--- src/rtl/vga_pkg.sv ---
// Shared VGA timing defaults, totals and the coordinate type used by the sync,
// pixel and overlay generators.
package vga_pkg;

   localparam int DEF_CLK_DIV   = 4;
   localparam int DEF_H_DISPLAY = 640;
   localparam int DEF_H_FP      = 16;
   localparam int DEF_H_SYNC    = 96;
   localparam int DEF_H_BP      = 48;
   localparam int DEF_V_DISPLAY = 480;
   localparam int DEF_V_FP      = 10;
   localparam int DEF_V_SYNC    = 2;
   localparam int DEF_V_BP      = 33;

   localparam int H_TOTAL = DEF_H_DISPLAY + DEF_H_FP + DEF_H_SYNC + DEF_H_BP;
   localparam int V_TOTAL = DEF_V_DISPLAY + DEF_V_FP + DEF_V_SYNC + DEF_V_BP;

   typedef logic [9:0] coord_t;

   function automatic logic in_range(coord_t c, int lo, int hi);
      return (int'(c) >= lo) && (int'(c) <= hi);
   endfunction

endpackage

--- src/rtl/vga_sync_gen_if.sv ---
// Timing bundle from the sync generator to pixel/overlay consumers.
// frame_tick exists only when VGA_SYNC_FRAME_TICK_EN is defined.
interface vga_sync_gen_if;
   import vga_pkg::*;

   logic   hsync;
   logic   vsync;
   logic   video_on;
   logic   p_tick;
   coord_t pixel_x;
   coord_t pixel_y;
`ifdef VGA_SYNC_FRAME_TICK_EN
   logic   frame_tick;
`endif

`ifdef VGA_SYNC_FRAME_TICK_EN
   modport master (output hsync, vsync, video_on, p_tick, pixel_x, pixel_y, frame_tick);
   modport slave  (input  hsync, vsync, video_on, p_tick, pixel_x, pixel_y, frame_tick);
`else
   modport master (output hsync, vsync, video_on, p_tick, pixel_x, pixel_y);
   modport slave  (input  hsync, vsync, video_on, p_tick, pixel_x, pixel_y);
`endif

endinterface

--- src/rtl/vga_pix_tick.sv ---
// Pixel-rate divider: p_tick is high for one clk each time the divider
// sits at CLK_DIV-1; held low while rst is high.
module vga_pix_tick
   import vga_pkg::*;
#(
   parameter int CLK_DIV = DEF_CLK_DIV
) (
   input  logic clk,
   input  logic rst,
   output logic p_tick
);

   localparam int DW = (CLK_DIV > 1) ? $clog2(CLK_DIV) : 1;
   localparam logic [DW-1:0] LAST = DW'(CLK_DIV - 1);

   logic [DW-1:0] div;
   logic [DW-1:0] div_next;

   always_comb begin
      div_next = div + DW'(1);
      if (div == LAST) div_next = '0;
   end

   // p_tick is registered off div_next so it tracks div==LAST exactly,
   // including the CLK_DIV=1 case, yet stays low during reset.
   always_ff @(posedge clk) begin
      if (rst) begin
         div    <= '0;
         p_tick <= 1'b0;
      end else begin
         div    <= div_next;
         p_tick <= (div_next == LAST);
      end
   end

endmodule

--- src/rtl/vga_sync_gen.sv ---
// VGA horizontal/vertical counters and sync generation. Optional frame_tick
// output is enabled by defining VGA_SYNC_FRAME_TICK_EN.
module vga_sync_gen
   import vga_pkg::*;
#(
   parameter int CLK_DIV   = DEF_CLK_DIV,
   parameter int H_DISPLAY = DEF_H_DISPLAY,
   parameter int H_FP      = DEF_H_FP,
   parameter int H_SYNC    = DEF_H_SYNC,
   parameter int H_BP      = DEF_H_BP,
   parameter int V_DISPLAY = DEF_V_DISPLAY,
   parameter int V_FP      = DEF_V_FP,
   parameter int V_SYNC    = DEF_V_SYNC,
   parameter int V_BP      = DEF_V_BP
) (
   input logic            clk,
   input logic            rst,
   vga_sync_gen_if.master vga
);

   localparam int H_TOT    = H_DISPLAY + H_FP + H_SYNC + H_BP;
   localparam int V_TOT    = V_DISPLAY + V_FP + V_SYNC + V_BP;
   localparam coord_t H_LAST = coord_t'(H_TOT - 1);
   localparam coord_t V_LAST = coord_t'(V_TOT - 1);
   localparam int HS_START = H_DISPLAY + H_FP;
   localparam int HS_END   = HS_START + H_SYNC - 1;
   localparam int VS_START = V_DISPLAY + V_FP;
   localparam int VS_END   = VS_START + V_SYNC - 1;

   logic   p_tick;
   coord_t h_count, v_count;
   coord_t h_next, v_next;
   logic   hsync_q, vsync_q, video_on_q;

   vga_pix_tick #(.CLK_DIV(CLK_DIV)) u_pix_tick (
      .clk    (clk),
      .rst    (rst),
      .p_tick (p_tick)
   );

   always_comb begin
      h_next = h_count;
      v_next = v_count;
      if (p_tick) begin
         if (h_count == H_LAST) begin
            h_next = '0;
            v_next = (v_count == V_LAST) ? '0 : v_count + 10'd1;
         end else begin
            h_next = h_count + 10'd1;
         end
      end
   end

   // Sync and blanking are decoded from the next counts so they land in the
   // same register stage as pixel_x/pixel_y.
   always_ff @(posedge clk) begin
      if (rst) begin
         h_count    <= '0;
         v_count    <= '0;
         hsync_q    <= 1'b1;
         vsync_q    <= 1'b1;
         video_on_q <= 1'b1;
      end else begin
         h_count    <= h_next;
         v_count    <= v_next;
         hsync_q    <= !in_range(h_next, HS_START, HS_END);
         vsync_q    <= !in_range(v_next, VS_START, VS_END);
         video_on_q <= (int'(h_next) < H_DISPLAY) && (int'(v_next) < V_DISPLAY);
      end
   end

   assign vga.hsync    = hsync_q;
   assign vga.vsync    = vsync_q;
   assign vga.video_on = video_on_q;
   assign vga.p_tick   = p_tick;
   assign vga.pixel_x  = h_count;
   assign vga.pixel_y  = v_count;

`ifdef VGA_SYNC_FRAME_TICK_EN
   assign vga.frame_tick = p_tick && (h_count == H_LAST) && (v_count == V_LAST);
`endif

endmodule

--- src/flat_wrapper.sv ---
// flat-port wrapper written by rule: the top's interface ports become plain ports
module vga_sync_gen_flat import vga_pkg::*;
#(
   parameter int CLK_DIV   = DEF_CLK_DIV,
   parameter int H_DISPLAY = DEF_H_DISPLAY,
   parameter int H_FP      = DEF_H_FP,
   parameter int H_SYNC    = DEF_H_SYNC,
   parameter int H_BP      = DEF_H_BP,
   parameter int V_DISPLAY = DEF_V_DISPLAY,
   parameter int V_FP      = DEF_V_FP,
   parameter int V_SYNC    = DEF_V_SYNC,
   parameter int V_BP      = DEF_V_BP
)
  (clk, rst, vga_hsync, vga_vsync, vga_video_on, vga_p_tick, vga_pixel_x, vga_pixel_y);
  vga_sync_gen_if vga_i ();
  input logic clk;
  input logic rst;
  output wire logic [$bits(vga_i.hsync)-1:0] vga_hsync;
  output wire logic [$bits(vga_i.vsync)-1:0] vga_vsync;
  output wire logic [$bits(vga_i.video_on)-1:0] vga_video_on;
  output wire logic [$bits(vga_i.p_tick)-1:0] vga_p_tick;
  output wire logic [$bits(vga_i.pixel_x)-1:0] vga_pixel_x;
  output wire logic [$bits(vga_i.pixel_y)-1:0] vga_pixel_y;
  assign vga_hsync = vga_i.hsync;
  assign vga_vsync = vga_i.vsync;
  assign vga_video_on = vga_i.video_on;
  assign vga_p_tick = vga_i.p_tick;
  assign vga_pixel_x = vga_i.pixel_x;
  assign vga_pixel_y = vga_i.pixel_y;
  vga_sync_gen #(.CLK_DIV(CLK_DIV), .H_DISPLAY(H_DISPLAY), .H_FP(H_FP), .H_SYNC(H_SYNC), .H_BP(H_BP), .V_DISPLAY(V_DISPLAY), .V_FP(V_FP), .V_SYNC(V_SYNC), .V_BP(V_BP)) u_core (.clk(clk), .rst(rst), .vga(vga_i));
endmodule
--- config.mk ---
export PLATFORM = ihp-sg13g2
export DESIGN_NAME = vga_sync_gen_flat
export DESIGN_NICKNAME = d
export VERILOG_FILES = /design/src/rtl/vga_pkg.sv /design/src/rtl/vga_sync_gen_if.sv /design/src/rtl/vga_pix_tick.sv /design/src/rtl/vga_sync_gen.sv /design/src/flat_wrapper.sv
export SDC_FILE = /design/constraint.sdc
export NUM_CORES = 1
export LEC_CHECK = 0
export ABC_CLOCK_PERIOD_IN_PS = 1200
export BUFFER_PORTS_ARGS = -buffer_cell sg13g2_buf_4
export CORE_MARGIN = 20
export CORE_UTILIZATION = 50
export DETAILED_ROUTE_END_ITERATION = 12
export GPL_TIMING_DRIVEN = 0
export PLACE_DENSITY = 0.86
export SYNTH_ARGS = -nofsm -noshare
export SYNTH_HDL_FRONTEND = slang
export SYNTH_SLANG_ARGS = --single-unit
--- constraint.sdc ---
create_clock -name clk -period 1.2 [get_ports clk]
set_input_delay 0.06 -clock clk [delete_from_list [all_inputs] [get_ports clk]]
set_output_delay 0.06 -clock clk [all_outputs]
set_load 0.02 [all_outputs]
## After elaboration in Yosys (flattened, before gate mapping)

Cells that the tools add are included.

| word-level totals | value |
|---|---|
| register bits after elaboration | 26 |
| bits of input ports | 2 |
| output and inout bits | 24 |
| word-level logic and storage cells | 31 |

| operators by class | value |
|---|---|
| add/subtract/negate cells | 3 |
| order comparisons | 6 |
| equality and inequality tests | 4 |
| mux-type cells | 6 |
| reduce and logical (&&, ||, !) cells | 5 |

Operators by type and width:

| operator | number |
|---|---|
| 10-bit two-way mux | 5 |
| 10-bit by 1-bit adder with 10-bit output, second input constant | 2 |
| 10-bit == test, second input constant | 2 |
| 10-bit >= comparator, second input constant | 1 |
| 10-bit by 9-bit >= comparator with 1-bit output, second input constant | 1 |
| 10-bit <= comparator, second input constant | 1 |
| 10-bit by 9-bit <= comparator with 1-bit output, second input constant | 1 |
| 10-bit less-than comparator, second input constant | 1 |
| 10-bit by 9-bit less-than comparator with 1-bit output, second input constant | 1 |
| 2-bit == test, second input constant | 2 |
| 1-bit logical AND | 3 |
| 2-bit by 1-bit adder with 2-bit output, second input constant | 1 |
| 1-bit zero test | 2 |
| 2-bit two-way mux | 1 |

## Logic depth before layout (Yosys ltp)

Gate-level depths: netlist of run 1.

| logic depth | value |
|---|---|
| depth in word-level cells | 7 |
| mapped depth | 7 |
| mapped depth without buffers | 5 |

## By module

A second synthesis of run 1 with hierarchy kept.

| unflattened totals | value |
|---|---|
| cell total of the unflattened synthesis | 134 |
| area, all modules | 2404.0 um^2 |

Modules (own cells, without submodules):

| module | instances | cells an instance | area each (um^2) | sequential area each (um^2) |
|---|---|---|---|---|
| vga_sync_gen | 1 | 126 | 2208.0 | 1126.7 |
| vga_pix_tick | 1 | 8 | 196.0 | 147.0 |

## Least setup slack after synthesis of run 1

No wires, ideal clock.

| timing path | value |
|---|---|
| kind | register to register |
| start | register u_core.h_count[1], in the netlist u_core.vga.pixel_x[1] |
| end | register u_core.v_count[4], in the netlist u_core.vga.pixel_y[4] |
| library setup time | 0.122 ns |
| arrival time | 1.174 ns |
| required time | 1.078 ns |
| path slack | -0.096 ns |
| stages on the path, launching flop included | 8 |
| buffers on the path | 2 |
| clock period less this slack | 1.296 ns |
| cell sequence | dfrbpq_1 nand4_1 buf_4 nor4_2 buf_8 nand4_1 xor2_1 nor2_1 |

| on the way | value |
|---|---|
| cells in the longest elaborated chain, start to end | 3 |

Ends and longest elaborated chain:

| item | RTL line | RTL |
|---|---|---|
| from (decl) | vga_sync_gen.sv:31 | `coord_t h_count, v_count;` |
| from (signal assigned) | vga_sync_gen.sv:64 | `h_count <= h_next;` |
| 10-bit == test | vga_sync_gen.sv:45 | `if (h_count == H_LAST) begin` |
| 10-bit two-way mux | vga_sync_gen.sv:45 |  |
| 10-bit two-way mux | vga_sync_gen.sv:44 | `if (p_tick) begin` |
| to (signal assigned) | vga_sync_gen.sv:65 | `v_count <= v_next;` |
| to (decl) | vga_sync_gen.sv:31 |  |

Every way passes these cells.
A chain may end at the register's enable or synchronous reset.

## Worst setup path after layout of run 1

| timing path | value |
|---|---|
| start | register u_core.v_count[0], in the netlist u_core.vga.pixel_y[0] |
| end | register u_core.video_on_q, in the netlist u_core.vga.video_on |

| on the way | value |
|---|---|
| cells in the longest elaborated chain, start to end | 6 |
| elaborated cells between the ends (all ways) | 7 |
| classes of those cells | 1 x add/sub; 1 x order compare; 1 x eq/ne; 3 x mux; 1 x reduce/logical |

Ends and longest elaborated chain:

| item | RTL line | RTL |
|---|---|---|
| 10-bit by 1-bit adder with 10-bit output or 10-bit == test (tied branches) | vga_sync_gen.sv:47 | `v_next = (v_count == V_LAST) ? '0 : v_count + 10'd1;` |
| 10-bit two-way mux | vga_sync_gen.sv:47 |  |
| 10-bit two-way mux | vga_sync_gen.sv:45 |  |
| 10-bit two-way mux (*) | vga_sync_gen.sv:44 |  |
| 10-bit by 9-bit less-than comparator with 1-bit output (*) | vga_sync_gen.sv:68 | `video_on_q <= (int'(h_next) < H_DISPLAY) && (int'(v_next) < V_DISPLAY);` |
| 1-bit logical AND (*) | vga_sync_gen.sv:68 |  |
| to (signal assigned) | vga_sync_gen.sv:68 |  |
| to (decl) | vga_sync_gen.sv:33 | `logic hsync_q, vsync_q, video_on_q;` |

Mark *: on every way between the ends. The rest lies on a longest branch, timed or not.

==> summary.txt, run 1 <==
Clocking
  – CTS tree: done
  – Clk buf depth: 2
  – Clk sinks: 26
  – Total CTS buffers: 5
  – Worst-skew pair later-pin latency: 0.19 ns
  – Clock transition at path regs: ~0.050 ns
  – Hold bufs inserted after CTS: 0
  – Root Buffer: buf_4
  – Number of H-tree levels: 2

Finish
  – Post-layout instance count excluding filler cells: roughly 230
  – Area growth from synthesis to layout: 36.5%
  – Fraction of layout cells with a size suffix above 1: between 20% and 30%
  – Util after Layout: a little under three quarters
  – Layout fillers: between 200 and 250
  – Final Cell Area: around 3400 um^2
  – N_diodes: 0
  – # nets final: ~230

Power
  – Combinational power share: ~2.6%
  – Flop pwr share: between 70% and 80%
  – P_sw: about 0.21 mW
  – Power per Cell Area: about 450 nW/um^2
  – Switching Share: 13.5%
  – Clock share of power: 22.4%
  – P_leak: 108 nW
  – Total power: 1.56 mW
  – IR drop worst, VDD: around 0.0056 V
  – Internal power: between 1 and 1.5 mW

Timing
  – Headroom to the max-slew limit: about nine tenths
  – Crit share post-route: 103%
  – Final setup vio count: 5
  – Fmax achieved: around 800 MHz
  – Slew Viols, Final: 0
  – Final Hold Vio Count: 0
  – Post-route minimum period: 1.24 ns
  – Worst-margin pin slew: 0.260 ns
  – Unrepaired setup endpoints after global routing: true
  – Max-fanout violation count: 0
  – Fin worst setup slack: -0.0393 ns
  – Layout Skew: just over 0.006 ns

Worst hold path
  – Min-delay src: rst
  – Hold depth: 3
  – HP Class: in2reg
  – Hold EP: u_core.vga.pixel_y[3]

Placement
  – Placed Instances: roughly 200
  – GPL Wtd Cong: roughly 0.46
  – DP Wirelength: ~3.5 mm
  – Dpl cell area: 3110 um^2
  – Placement Setup Slack: -0.305 ns
  – Buffers on Ports: 25

Floorplanning
  – Horiz. Die Dim: 111 um
  – Core ar.: just under 5000 um^2
  – Die area: 12300 um^2
  – Num ports: 26
  – N_taps: 0
  – Starting Density: between 50% and 60%
  – Num rows: 18
  – Die Height: ~110 um

Synthesis
  – Count leader, synth: dfrbpq_1
  – Synth cell count leaders: dfrbpq_1, nor2_1, xor2_1
  – Ys Warns: 1
  – Synth Area per Inst: approximately 17 um^2
  – Seq cells post-synth: 26
  – Seq/Total Area, Yosys: 50.6%
  – Area contributors post-synth: dfrbpq_1, nor2_1, xor2_1
  – Main synth FF type: dfrbpq_1
  – Area fraction of the dominant cell type after synthesis: 50.6%
  – Mapped Area: around 2500 um^2
  – Largest area contributor in the netlist: dfrbpq_1
  – Netlist cell types: 29
  – Mapped Cells: 149

Route
  – Total Wirelength: roughly 4.7 mm
  – Routed Antenna Nets: 0
  – WL Metal4: about 200 um
  – Metal3 Routed Length: roughly 1.8 mm
  – Residual DRC count: 0
  – Initial DRC Count: roughly 110
  – Post-DR vias/cell: roughly 5.5
  – Via count: ~1300
  – Wl on Metal2: ~2.8 mm
  – Mean routed wirelength per cell: about 20 um
  – Pre-Repair DR Iteration Count: 4

Setup path
  – Worst EP arrival: roughly 1.3 ns
  – Req. time, crit path: approximately 1.3 ns
  – Worst Reg-to-Reg Cells: 7
  – R2R Setup Slk: -0.04 ns
  – Critical path class: reg2reg
  – CP startpoint kind: flip-flop
  – Reg-to-reg endpoint: u_core.vga.video_on
  – Peak fanout along the critical path: 8
  – FF-to-FF Start: u_core.vga.pixel_y[0]
  – Critical Path Sink Type: flip-flop

Flow run
  – Max-Cap Viols: 0

Status
  – Failing checks: setup timing
  – Status: finished, violations left

Global route
  – Initial antenna violation count: 0
  – Overflow after GRT: 0
  – First-pass GRT wire length: 7.39 mm
  – All-Layer GR Usage: 5.30%
  – Largest net degree at the start of global routing: 9
  – Vias in the first global route: around 1300
==> worst max-delay path, cell delays in order (launching register included) <==
cell and delay [ns]:
dfrbpq_1 0.21, buf_2 0.14, nand4_1 0.14, buf_2 0.13, nor4_2 0.13, o21ai_1 0.09
a221oi_1 0.16, a21o_1 0.13
==> logic make-up (layout without fill, tap and decap cells) <==
group	count (synthesis)	count (layout)	synth area share, %
simple gates	75	75	27.5
flops	26	26	50.6
compound gates	20	20	7.93
xor+xnor	17	17	9.81
buf+inv	9	66	3.17
other cells	1	26	0.288
mux	1	1	0.721
==> power groups by stage <==
stage          registers [mW]  clock network [mW]  logic, mW
3_3_place_gp             1.19                   0     0.0327
4_1_cts                  1.17               0.362     0.0397
3_5_place_dp             1.19                   0     0.0355
5_1_grt                  1.17               0.390     0.0469
6_report                 1.17               0.349     0.0408
2_1_floorplan            1.19                   0     0.0201
==> registers in the layout, summed over array words and instances, names as in the netlist <==
| name | count |
|---|---|
| u_core.vga.pixel_x | 10 |
| u_core.u_pix_tick.div | 2 |
| u_core.u_pix_tick.p_tick | 1 |
| u_core.vga.pixel_y | 10 |
| u_core.vga.hsync | 1 |
| u_core.vga.video_on | 1 |
| u_core.vga.vsync | 1 |
==> layout make-up <==
type	count	area, um^2	share of cell area (%)
Inverter	5	27.2	0.792
Clock buffer	6	79.8	2.32
Multi-Input combinational cell	113	1190	34.5
Buffer	4	52.6	1.53
Clock inverter	2	10.9	0.317
Timing Repair Buffer	49	597	17.4
Tie cell	26	189	5.49
Sequential cell	26	1290	37.6
==> per-layer routing <==
layer	share of wire [%]	global-route usage, %	up-vias
Metal5	0	0	-
Metal4	4.3	0	0
Metal3	37	7.36	42
Metal2	58	14.9	560
Metal1	-	-	679
==> layout by cell type (no fill, tap or decap), drive strengths merged, types with 6 or more instances in the layout <==
master  count
nor4        6
nor2       25
nand3       7
inv         7
tiehi      26
and2        7
nand2       7
o21ai       7
nand4       7
a21oi       8
xor2       10
dfrbpq     26
buf        59
xnor2       7
==> stage by stage <==
step	setup TNS [ns]	hold WS (ns)
after floorplan	0	0.206
after global placement	-0.516	0.260
after detailed placement	-2.43	0.264
after CTS	-0.174	0.113
after global routing	-0.680	0.134
final	-0.0570	0.120
==> what timing repair did <==
action | in CTS | in global routing
pin swaps | 10 | 5
resized for setup | 10 | 5
setup endpoints to repair | 11 | 11
setup buffers | 11 | 9
==> how the worst max path moves through the flow <==
| stage | startpoint | to | slack [ns] |
|---|---|---|---|
| after global placement | u_core.vga.pixel_x[7] | u_core.vga.pixel_y[4] | -0.11 |
| after CTS | u_core.vga.pixel_x[2] | u_core.vga.pixel_y[4] | -0.05 |
| after global routing | u_core.vga.pixel_y[0] | u_core.vga.video_on | -0.12 |
| final | u_core.vga.pixel_y[0] | u_core.vga.video_on | -0.04 |
| after floorplan | u_core.vga.pixel_x[5] | u_core.vga.pixel_y[4] | 0.002 |
| after detailed placement | u_core.vga.pixel_x[7] | u_core.vga.pixel_y[8] | -0.31 |
Power figures use the tool's default switching activity.
==> run 2: changes to the inputs <==
- SYNTH_HIERARCHICAL: not set -> 1
==> run 2 against run 1 <==
  * The flow still finishes with violations (setup timing)
  * Via count shrank 0.62%
  * Non-clock buffer count increased by 8
  * Critical path depth rose by 1
  * Synthesized area fell by 4.5%
  * Die area decreased by 2.9%
  * Global-route usage rose by 0.47 points
  * Design area shrank 2.6%
  * Largest cell class unchanged
  * Highest routed layer unchanged
==> summary.txt, run 2 <==
Synthesis
  – Seq cells post-synth: 26
  – Netlist cell types: 30
  – Area fraction of the dominant cell type after synthesis: 53.0%
  – Mapped Cells: ~130
  – Seq/Total Area, Yosys: between 50 and 60%
  – Synth cell count leaders: dfrbpq_1, nor2_1, nand3_1, xor2_1, xnor2_1
  – Count leader, synth: dfrbpq_1
  – Area contributors post-synth: dfrbpq_1, nor2_1, xor2_1
  – Mapped Area: 2400 um^2
  – Largest area contributor in the netlist: dfrbpq_1
  – Synth Area per Inst: 17.9 um^2
  – Main synth FF type: dfrbpq_1
  – Ys Warns: 5

Global route
  – Overflow after GRT: 0
  – All-Layer GR Usage: roughly 5.8%
  – Initial antenna violation count: 0
  – First-pass GRT wire length: 7.50 mm
  – Vias in the first global route: 1186
  – Largest net degree at the start of global routing: 9

Route
  – Mean routed wirelength per cell: 24.5 um
  – Residual DRC count: 0
  – Routed Antenna Nets: 0
  – Pre-Repair DR Iteration Count: 4
  – Via count: between 1000 and 1500
  – Total Wirelength: 5.44 mm
  – Post-DR vias/cell: roughly 5.7
  – Initial DRC Count: 140

Setup path
  – Critical Path Sink Type: flip-flop
  – CP startpoint kind: flip-flop
  – Req. time, crit path: around 1.3 ns
  – Critical path class: reg2reg
  – Worst EP arrival: 1.43 ns
  – R2R Setup Slk: -0.14 ns
  – Peak fanout along the critical path: 5

Floorplanning
  – Core ar.: 4440 um^2
  – Die Height: 109 um
  – Horiz. Die Dim: between 100 and 150 um
  – Starting Density: 54.1%
  – N_taps: 0
  – Num ports: 26
  – Num rows: 17
  – Die area: around 12000 um^2

Flow run
  – Max-Cap Viols: 0

Power
  – P_leak: ~92 nW
  – Total power: approximately 1.5 mW
  – IR drop worst, VDD: slightly above 0.007 V
  – Power per Cell Area: 442 nW/um^2

Timing
  – Final setup vio count: 12
  – Layout Skew: 0.00360 ns
  – Headroom to the max-slew limit: 91.1%
  – Slew Viols, Final: 0
  – Max-fanout violation count: 0
  – Worst-margin pin slew: ~0.22 ns
  – Unrepaired setup endpoints after global routing: true
  – Crit share post-route: 112%
  – Fmax achieved: roughly 750 MHz
  – Post-route minimum period: between 1 and 1.5 ns
  – Final Hold Vio Count: 0
  – Fin worst setup slack: -0.139 ns

Finish
  – Most common cell after layout, fill and taps aside: buf_4
  – Post-layout instance count excluding filler cells: between 200 and 250
  – Area growth from synthesis to layout: 39.2%
  – N_diodes: 0
  – Layout fillers: ~190
  – Most frequent cells in the layout: buf_4, buf_1, tiehi
  – # nets final: 223
  – Fraction of layout cells with a size suffix above 1: between 20% and 30%

Placement
  – GPL Wtd Cong: 0.493
  – Buffers on Ports: 25
  – DP Wirelength: between 3 and 4 mm
  – Placed Instances: around 190

Clocking
  – CTS tree: done
  – Total CTS buffers: 5
  – Clk sinks: 26
  – Root Buffer: buf_2
  – Worst-skew pair later-pin latency: ~0.21 ns
  – Clock transition at path regs: 0.07 ns
  – Clk buf depth: 2
  – Number of H-tree levels: 2

Status
  – Status: finished, violations left
  – Failing checks: setup timing

Worst hold path
  – HP Class: reg2reg
run 2: repair_timing:
| item | in CTS | in global routing |
|---|---|---|
| resized for setup | 7 | 14 |
| hold buffers | 1 | 0 |
| cloned | 0 | 0 |
| pin swaps | 11 | 8 |
| endpoints found under the setup margin | 13 | 13 |
| setup buffers | 19 | 8 |
| hold endpoints to repair | 2 | 0 |
run 2: path summary, 6_finish.rpt:
kind | from | endpoint | cells past startpoint
min reg2reg | u_core/u_pix_tick/div[0] | u_core/u_pix_tick/div[0] | 1
max reg2reg | u_core/vga.pixel_x[1] | u_core/vga.video_on | 8
max | u_core/vga.pixel_x[1] | u_core/vga.video_on | 8
min | u_core/u_pix_tick/div[0] | u_core/u_pix_tick/div[0] | 1
run 2: report_power, final:
| group | internal [mW] | switching, mW | total [mW] |
|---|---|---|---|
| combinational | 0.0161 | 0.0296 | 0.0458 |
| clock | 0.0980 | 0.174 | 0.272 |
| sequential | 1.16 | 0.00373 | 1.16 |
| total | 1.27 | 0.207 | 1.48 |
run 2: layer usage:
metal | share of wire (%) | GRT usage [%] | up-vias | routed length (um)
Metal5 | 0 | 0 | - | 0
Metal4 | 12 | 1.31 | 0 | 668
Metal2 | 52 | 15.3 | 557 | 2810
Metal1 | - | - | 620 | -
Metal3 | 36 | 7.65 | 96 | 1960
run 2: final cells by class:
type	count	area [um^2]	share of cell area (%)
clock buffers	6	52.6	1.57
repair buffers	57	671	20.1
flip-flops and latches	26	1290	38.7
tie cells	26	189	5.64
multi-input cells	100	1060	31.8
clock inverters	2	10.9	0.325
plain buffers	4	59.9	1.79
inverters	1	5.44	0.163
run 2: kinds of logic after synthesis:
family | after synthesis | share of synthesized area, %
muxes | 1 | 0.755
other | 2 | 0.604
xor gates and xnor gates | 19 | 11.5
buffers and inverters | 6 | 3.32
and+or+nand+nor | 71 | 27.1
AOI/OAI and AO/OA | 9 | 3.77
DFF | 26 | 53.0
run 2: metrics by stage:
| step | hold slack [ns] | utilization [%] | setup TNS, ns | worst slack [ns] | area (um^2) |
|---|---|---|---|---|---|
| 2_1_floorplan | 0.114 | - | 0 | 0.000189 | 2590 |
| 3_3_place_gp | 0.197 | 66.5 | -0.0781 | -0.0581 | 2950 |
| 3_5_place_dp | 0.201 | 67.2 | -1.79 | -0.295 | 2980 |
| 4_1_cts | 0.294 | 72.8 | -0.144 | -0.0682 | 3240 |
| 5_1_grt | 0.317 | 75.3 | -1.72 | -0.223 | 3350 |
| 6_report | 0.292 | 75.3 | -0.849 | -0.139 | 3350 |
run 2: worst max-delay path, cell delays in order, from the launching register on:
cell and delay, ns:
dfrbpq_2 0.20, and4_2 0.22, nand3_1 0.10, buf_4 0.11, buf_8 0.08, nor2_2 0.07, nand3_1 0.15, a221oi_1 0.20
or2_1 0.10
